`src/rtl/dec_rr_arbiter_if.sv`:
```
// rtl/dec_rr_arbiter_if.sv - request/grant bundle between requesters and the round-robin arbiter
interface dec_rr_arbiter_if;
    logic       en;
    logic [3:0] req;
    logic [3:0] gnt;
    logic [1:0] gnt_id;
    logic       gnt_valid;

    modport master (
        output en,
        output req,
        input  gnt,
        input  gnt_id,
        input  gnt_valid
    );

    modport slave (
        input  en,
        input  req,
        output gnt,
        output gnt_id,
        output gnt_valid
    );
endinterface

```
`src/rtl/dec_rr_arbiter.sv`:
```
// rtl/dec_rr_arbiter.sv - four-way round-robin arbiter with decoded grant and hold-time limit
module dec_rr_arbiter #(
    parameter int MAX_HOLD = 8
) (
    input logic             clk,
    input logic             rst,
    dec_rr_arbiter_if.slave bus
);
    localparam logic [7:0] HOLD_LAST = 8'(MAX_HOLD - 1);

    typedef enum logic {IDLE, GRANT} state_t;

    state_t     state;
    logic [1:0] ptr;
    logic [7:0] hold_cnt;

    logic [1:0] winner;
    logic [1:0] idx;
    logic       found;
    logic       contention;
    logic       revoke;

    // Scan from the farthest candidate back to ptr so the closest set bit wins.
    always_comb begin
        winner = ptr;
        idx    = ptr;
        found  = 1'b0;
        for (int k = 3; k >= 0; k--) begin
            idx = ptr + 2'(k);
            if (bus.req[idx]) begin
                winner = idx;
                found  = 1'b1;
            end
        end
    end

    assign contention = |(bus.req & ~bus.gnt);
    assign revoke     = !bus.en || !bus.req[bus.gnt_id] ||
                        ((hold_cnt == HOLD_LAST) && contention);

    always_ff @(posedge clk or posedge rst) begin
        if (rst) begin
            state         <= IDLE;
            ptr           <= 2'd0;
            hold_cnt      <= 8'd0;
            bus.gnt       <= 4'b0000;
            bus.gnt_id    <= 2'd0;
            bus.gnt_valid <= 1'b0;
        end else if (state == IDLE) begin
            if (bus.en && found) begin
                state         <= GRANT;
                bus.gnt_id    <= winner;
                bus.gnt       <= 4'b0001 << winner;
                bus.gnt_valid <= 1'b1;
                ptr           <= winner + 2'd1;
                hold_cnt      <= 8'd0;
            end
        end else begin
            // Every revocation returns to IDLE, which forces the one-cycle gap.
            if (revoke) begin
                state         <= IDLE;
                bus.gnt       <= 4'b0000;
                bus.gnt_valid <= 1'b0;
            end else if (hold_cnt != HOLD_LAST) begin
                hold_cnt <= hold_cnt + 8'd1;
            end
        end
    end
endmodule

```
`src/flat_wrapper.sv`:
```
// flat-port wrapper written by rule: the top's interface ports become plain ports
module dec_rr_arbiter_flat 
#(
    parameter int MAX_HOLD = 8
)
  (clk, rst, bus_en, bus_req, bus_gnt, bus_gnt_id, bus_gnt_valid);
  dec_rr_arbiter_if bus_i ();
  input logic clk;
  input logic rst;
  input wire logic [$bits(bus_i.en)-1:0] bus_en;
  input wire logic [$bits(bus_i.req)-1:0] bus_req;
  output wire logic [$bits(bus_i.gnt)-1:0] bus_gnt;
  output wire logic [$bits(bus_i.gnt_id)-1:0] bus_gnt_id;
  output wire logic [$bits(bus_i.gnt_valid)-1:0] bus_gnt_valid;
  assign bus_i.en = bus_en;
  assign bus_i.req = bus_req;
  assign bus_gnt = bus_i.gnt;
  assign bus_gnt_id = bus_i.gnt_id;
  assign bus_gnt_valid = bus_i.gnt_valid;
  dec_rr_arbiter #(.MAX_HOLD(MAX_HOLD)) u_core (.clk(clk), .rst(rst), .bus(bus_i));
endmodule
```
`config.mk`:
```
export PLATFORM = asap7
export DESIGN_NAME = dec_rr_arbiter_flat
export DESIGN_NICKNAME = d
export VERILOG_FILES = /design/src/rtl/dec_rr_arbiter_if.sv /design/src/rtl/dec_rr_arbiter.sv /design/src/flat_wrapper.sv
export SDC_FILE = /design/constraint.sdc
export NUM_CORES = 1
export LEC_CHECK = 0
export ABC_AREA = 1
export BUFFER_PORTS_ARGS = -buffer_cell BUFx2_ASAP7_75t_R
export CAP_MARGIN = 15
export CORE_UTILIZATION = 40
export CORNER = TC
export DETAILED_ROUTE_END_ITERATION = 8
export RECOVER_POWER = 25
export SYNTH_ARGS = -nofsm -noshare
export SYNTH_HDL_FRONTEND = slang
export SYNTH_SLANG_ARGS = --single-unit
```
`constraint.sdc`:
```
# times in ps, capacitances in fF
create_clock -name clk -period 350 [get_ports clk]
set_input_delay 17.5 -clock clk [delete_from_list [all_inputs] [get_ports clk]]
set_output_delay 17.5 -clock clk [all_outputs]
set_load 5 [all_outputs]
```
==> summary.txt, run 1 <==
Setup path
  • Data arrival, critical path: 349 ps
  • CP required: 377 ps
  • Crit path max fanout: 16
  • Most frequent CP cell: NAND2x2
  • R2R Path Start: u_core.ptr[0]$_DFFE_PP0P_
  • CP Launch Type: flip-flop
  • CP Class: reg -> reg
  • Crit-path cells: BUFx6f -> INVx4 -> NAND2x1 -> NAND2x2 -> NAND2x2 -> OA21x2 -> INVx8 -> OAI21x1 -> NAND2x2 -> INVx3 -> OAI21x1
  • Worst path slowest cell: DFFASRHQNx1
  • CP Capture Type: flip-flop
  • CP startpoint: u_core.ptr[0]$_DFFE_PP0P_
  • Delay of the slowest cell on the worst path: 64 ps

STA
  • Tmin final: 322 ps
  • Slew at the pin with the worst max-slew slack: 153 ps
  • Setup Skew: 4.57 ps
  • Hold Vio Cnt, Final: 0
  • Setup violators final: 0
  • Final worst-path cycle share: 91.9%
  • RSZ-0062 raised after global routing: no
  • Fin. max-slew vios: 0
  • Setup_tns: 0 ps
  • Relative slew margins: 52.3%
  • Highest clock rate: 3110 MHz

GRT
  • Pin count of the biggest net entering global routing: 19
  • Number of global-route vias before repair: 1,421
  • GR Overflow Total: 0
  • Total GRT Usage: 5.42%
  • First-pass GRT wire length: 643 um

Cells and area
  • Nets: 222
  • FF/Latch Area: 6.82 um^2
  • P&R area growth vs syn: 13.5%
  • Share of layout cells above drive strength 1: 21.5%
  • Footprint of the multi-input gates: 13.8 um^2
  • Layout filler cell count: 305
  • Finished Core Util: 47.5%
  • Most frequent cells in the layout: OAI21x1, INVx1, NAND2x1
  • ANT cells: 0
  • Most common cell after layout, fill and taps aside: OAI21x1
  • Cell Count, Final, Fillers Out: 268
  • Finished Cell Area: 26.2 um^2

Job
  • MaxCap Viol Count: 0

Route
  • DRT iter0 DRCs: 14
  • M2 wire length: 167 um
  • Vias: 1,513
  • WL M3: 172 um
  • DRC Markers: 0
  • Top routing layer used: M5
  • Wire length on M4: 23 um
  • Remaining antenna violation count: 0
  • Final WL: 367 um
  • Router iterations before antenna repair: 2
  • Vias/cell: 5.65
  • WL per Instance: 1.37 um

Floorplan
  • Core area: 55.1 um^2
  • Die width: 9.59 um
  • Die height: 9.59 um
  • IO Count: 14
  • Die footprint: 92.0 um^2
  • Initial Utilization: 41.9%
  • Cell row count: 27

Power
  • Leakage: 17.3 nW
  • Peak supply drop: 2.97 mV
  • Pwr dens: 16,300 nW/um^2

Placed design
  • DP Area: 25.8 um^2
  • I/O Buffers: 13
  • RePlAce Congestion: 0.533
  • Inst Count DP: 264
  • DP HPWL: 305 um

Synth
  • Post-synth cell types: 29
  • Most common flop cell mapped by yosys: DFFASRHQNx1
  • Yosys Warn Count: 1
  • Async S/R FF share, synth: 100%
  • Seq/Total Area, Yosys: 29.6%
  • Cells after Synth: 184
  • Seq cells post-synth: 18
  • Post-Syn Area: 23.1 um^2
  • Post-Syn Area per Cell: 0.125 um^2

Clock tree
  • Clock Latency Late Sink: 45 ps
  • Root buf cell: BUFx2
  • Post_cts resized: 0
  • CTS sink count: 18
  • CTS tree: built
  • Register clock-pin slew on the reported worst setup and hold paths: 33 ps
  • Clock Tree Buf Depth: 2
  • Post-CTS Setup Bufs: 0
  • Total CTS buffers: 3
  • CTS H-Tree Depth: 1
  • Hold-fix buffers, CTS: 0

Outcome
  • Outcome: complete, no violations

Hold path
  • Worst min-delay path class: in -> async
flip-flops by register name, indices dropped and copies added (netlist names):
register / flops
u_core.state: 1
u_core.bus.gnt_id: 2
u_core.bus.gnt_valid: 1
u_core.bus.gnt: 4
u_core.hold_cnt: 8
u_core.ptr: 2
cell type report:
cell class | count | share of cell area, %
sequential | 18 | 26.1
multi-input combinational | 127 | 52.7
tap | 54 | 6.01
tie | 18 | 3.01
timing repair buffer | 16 | 4.84
inverter | 31 | 5.90
clock buffer | 4 | 1.50
report_power, final:
group / switching (W) / total [W] / internal (W)
Clock: 0.0000188 / 0.0000372 / 0.0000184
Sequential: 0.0000253 / 0.0000994 / 0.0000741
Combinational: 0.000189 / 0.000289 / 0.000100
Total: 0.000233 / 0.000426 / 0.000192
routing by layer:
metal  vias to the layer above  track usage [%]
M7                           -                0
M6                           0                0
M5                           0            0.667
M4                           5             1.41
M3                          47             9.93
M2                         838             14.4
M1                         623                -
synthesized netlist by cell type, types with 2 or more instances:
master | instances | area, um^2
INVx1 | 27 | 1.18
AO21x1 | 8 | 0.700
NOR3x1 | 3 | 0.481
NAND3x1 | 4 | 0.642
BUFx2 | 3 | 0.219
NOR2x1 | 19 | 1.66
NAND2x2 | 3 | 0.437
OAI21x1 | 28 | 3.27
AND2x2 | 10 | 0.875
XOR2x2 | 3 | 0.481
NAND2x1 | 23 | 2.01
DFFASRHQNx1 | 18 | 6.82
AOI21x1 | 11 | 1.28
OAI22x1 | 2 | 0.292
AND3x1 | 3 | 0.262
BUFx6f | 2 | 0.292
NOR2x2 | 4 | 0.583
AOI22x1 | 2 | 0.292
critical path: cells and delay by family (launching register included):
kind / cells / cell delay (ps)
buf+inv: 4 / 81
simple gates: 4 / 80
compound gates: 3 / 74
flops: 1 / 64
logic make-up after synthesis:
logic type	synth area share, %
AO/OA/AOI/OAI	26.5
XOR/XNOR	2.78
buffers and inverters	10.4
flip-flops	29.6
other	0.190
AND/OR/NAND/NOR	30.5
metrics by stage:
stage	total power [W]	setup slack [ps]	hold WS [ps]
floorplan	0.000367	53.6	32.5
global placement	0.000393	29.5	59.1
detailed placement	0.000392	26.5	58.7
CTS	0.000429	27.2	4.42
global route	0.000445	12.8	8.38
finish	0.000426	28.4	2.57
final timing paths:
kind	cells after the start	slack, ps	endpoint
setup / recovery	11	28	u_core.hold_cnt[0]$_DFFE_PP0P_
hold / removal	2	3	u_core.hold_cnt[2]$_DFFE_PP0P_
setup reg to reg	11	28	u_core.hold_cnt[0]$_DFFE_PP0P_
hold reg to reg	1	62	u_core.hold_cnt[1]$_DFFE_PP0P_
max in group asynchronous	2	317	u_core.bus.gnt[0]$_DFFE_PP0P_
min in group clk	5	20	u_core.state$_DFF_PP0_
No activity file was read; power rests on OpenSTA's default activity.
==> run 2, diff against run 1 <==
CORE_MARGIN = 1.2   (was unset)
==> summary.txt, run 2 (synthesis results as in run 1) <==
Setup path
  • CP Capture Type: flip-flop
  • Data arrival, critical path: 354 ps (+5 ps)
  • CP Launch Type: flip-flop
  • Crit path max fanout: 16 (unchanged)
  • CP required: 378 ps (about the same)
  • Crit-path cells: BUFx6f -> INVx4 -> NAND2x1 -> NAND2x2 -> NAND2x2 -> OA21x2 -> INVx8 -> OAI21x1 -> NAND2x2 -> INVx3 -> OAI21x1
  • Worst path slowest cell: DFFASRHQNx1
  • Delay of the slowest cell on the worst path: 65 ps (about the same)
  • Most frequent CP cell: NAND2x2
  • CP Class: reg -> reg

STA
  • Setup violators final: 0 (unchanged)
  • Setup_tns: 0 ps (unchanged)
  • Tmin final: 325 ps (+3.87 ps)
  • Hold Vio Cnt, Final: 0 (unchanged)
  • Slew at the pin with the worst max-slew slack: 161 ps (+8.67 ps)
  • Final worst-path cycle share: 93.0% (+1.1 points)
  • Slack of the critical path: 24.5 ps (-3.87 ps)
  • RSZ-0062 raised after global routing: no
  • Setup Skew: 4.34 ps (-0.231 ps)
  • Relative slew margins: 49.5% (-2.7 points)
  • Highest clock rate: 3070 MHz (-1.2%)
  • Fin. max-slew vios: 0 (unchanged)

Power
  • Pwr dens: 16,400 nW/um^2 (+0.62%)
  • Leakage: 17.3 nW (unchanged)
  • Sequential share of power: 23.1% (-0.3 points)
  • Peak supply drop: 3.05 mV (+2.7%)
  • Psw: 0.000236 W (+1.1%)
  • Sw frac: 55.1% (+0.28 points)
  • Logic pwr share: 67.9% (about the same)
  • Clk pwr share: 9.0% (+0.3 points)
  • Internal power: 0.000192 W (about the same)

GRT
  • GR Overflow Total: 0 (unchanged)
  • Number of global-route vias before repair: 1,465 (+3.1%)
  • Pin count of the biggest net entering global routing: 19 (unchanged)
  • First-pass GRT wire length: 673 um (+4.7%)
  • Total GRT Usage: 5.12% (-0.30 points)

Cells and area
  • Most frequent cells in the layout: OAI21x1, INVx1, NAND2x1
  • Max reg flops: 8 (unchanged)
  • P&R area growth vs syn: 13.5% (unchanged)
  • Regs by FF count: u_core.hold_cnt: 8 flops, u_core.bus.gnt: 4 flops
  • Most common cell after layout, fill and taps aside: OAI21x1
  • Share of layout cells above drive strength 1: 21.5% (unchanged)
  • Nets: 222 (unchanged)
  • ANT cells: 0 (unchanged)
  • Layout filler cell count: 313 (+2.6%)
  • Largest register by flop count: u_core.hold_cnt
  • FF/Latch Area: 6.82 um^2 (unchanged)
  • Footprint of the multi-input gates: 13.8 um^2 (unchanged)

Clock tree
  • Post_cts resized: 0 (unchanged)
  • Post-CTS Setup Bufs: 0 (unchanged)
  • Total CTS buffers: 3 (unchanged)
  • CTS H-Tree Depth: 1 (unchanged)
  • Clock Latency Late Sink: 46 ps (about the same)
  • Register clock-pin slew on the reported worst setup and hold paths: 34 ps (+2 ps)
  • CTS sink count: 18 (unchanged)
  • Root buf cell: BUFx2
  • CTS tree: built
  • Hold-fix buffers, CTS: 0 (unchanged)
  • Clock Tree Buf Depth: 2 (unchanged)

Floorplan
  • Initial Utilization: 42.2% (+0.30 points)
  • Core area: 54.7 um^2 (-0.71%)
  • Die footprint: 99.9 um^2 (+8.5%)
  • Cell row count: 27 (unchanged)
  • Die height: 9.99 um (+4.2%)
  • IO Count: 14 (unchanged)
  • Die width: 9.99 um (+4.2%)

Placed design
  • Pre-CTS setup slack: 26.2 ps (-0.312 ps)
  • DP HPWL: 318 um (+4.5%)
  • I/O Buffers: 13 (unchanged)
  • RePlAce Congestion: 0.511 (-4.1%)

Route
  • Router iterations before antenna repair: 3 (+1)
  • Remaining antenna violation count: 0 (unchanged)
  • WL per Instance: 1.44 um (+5.4%)
  • DRC Markers: 0 (unchanged)
  • Final WL: 387 um (+5.4%)
  • Vias: 1,512 (-0.066%)
  • Vias/cell: 5.64 (about the same)
  • DRT iter0 DRCs: 27 (+13)

Job
  • MaxCap Viol Count: 0 (unchanged)

Outcome
  • Outcome: complete, no violations

Hold path
  • Worst min-delay path class: in -> async
==> run 2: cell counts in the layout (fill, tap and decap cells not counted) <==
Identical to the previous run, type by type.
==> run 2: worst max-delay path, delay by kind of cell, from the launching register on <==
family                 cells  cell delay, ps
buffers and inverters      4              80
DFF                        1              65
AOI/OAI and AO/OA          3              75
and+or+nand+nor            4              80
==> run 2: path summary, 6_finish.rpt <==
path | startpoint | endpoint | slack, ps | cells past startpoint
worst max-delay path | u_core.ptr[0]$_DFFE_PP0P_ | u_core.hold_cnt[1]$_DFFE_PP0P_ | 25 | 11
worst min-delay path | rst | u_core.bus.gnt_valid$_DFFE_PP0P_ | 4 | 2
worst max register to register | u_core.ptr[0]$_DFFE_PP0P_ | u_core.hold_cnt[1]$_DFFE_PP0P_ | 25 | 11
worst min register to register | u_core.bus.gnt[3]$_DFFE_PP0P_ | u_core.bus.gnt[3]$_DFFE_PP0P_ | 63 | 1
max in group asynchronous | rst | u_core.bus.gnt_id[0]$_DFFE_PP0P_ | 314 | 2
min in group clk | bus_en | u_core.state$_DFF_PP0_ | 19 | 5
==> run 2: layout make-up <==
type	count	share of cell area, %
Multi-Input combinational cell	127	52.7
Sequential cell	18	26.1
Tap cell	54	6.01
Inverter	31	5.90
Timing Repair Buffer	16	4.84
Tie cell	18	3.01
Clock buffer	4	1.50
==> run 2: power by group through the flow <==
| stage | Clock (W) | Sequential, W | Combinational, W |
|---|---|---|---|
| after floorplan | 0 | 0.0000889 | 0.000278 |
| after detailed placement | 0 | 0.000101 | 0.000291 |
| after global placement | 0 | 0.000101 | 0.000292 |
| after CTS | 0.0000391 | 0.0000993 | 0.000292 |
| final | 0.0000385 | 0.0000992 | 0.000291 |
| after global routing | 0.0000410 | 0.000101 | 0.000306 |
==> run 2: through the flow <==
step	power, W	cell area [um^2]	util (%)	cells	hold WS [ps]
after detailed placement	0.000392	25.8	47.1	264	59.8
after global routing	0.000448	26.2	47.9	268	7.82
after floorplan	0.000367	23.8	-	201	32.5
after global placement	0.000393	25.8	47.1	264	59.7
final	0.000428	26.2	47.9	268	4.35
after CTS	0.000430	26.2	47.9	268	4.89
==> run 2: layer usage <==
| layer | track usage (%) | vias up | wire length [um] |
|---|---|---|---|
| M3 | 9.36 | 51 | 177 |
| M4 | 1.59 | 7 | 26 |
| M5 | 0.552 | 0 | 5 |
| M6 | 0 | 0 | 0 |
| M1 | - | 623 | - |
| M2 | 13.3 | 831 | 178 |
| M7 | 0 | - | 0 |
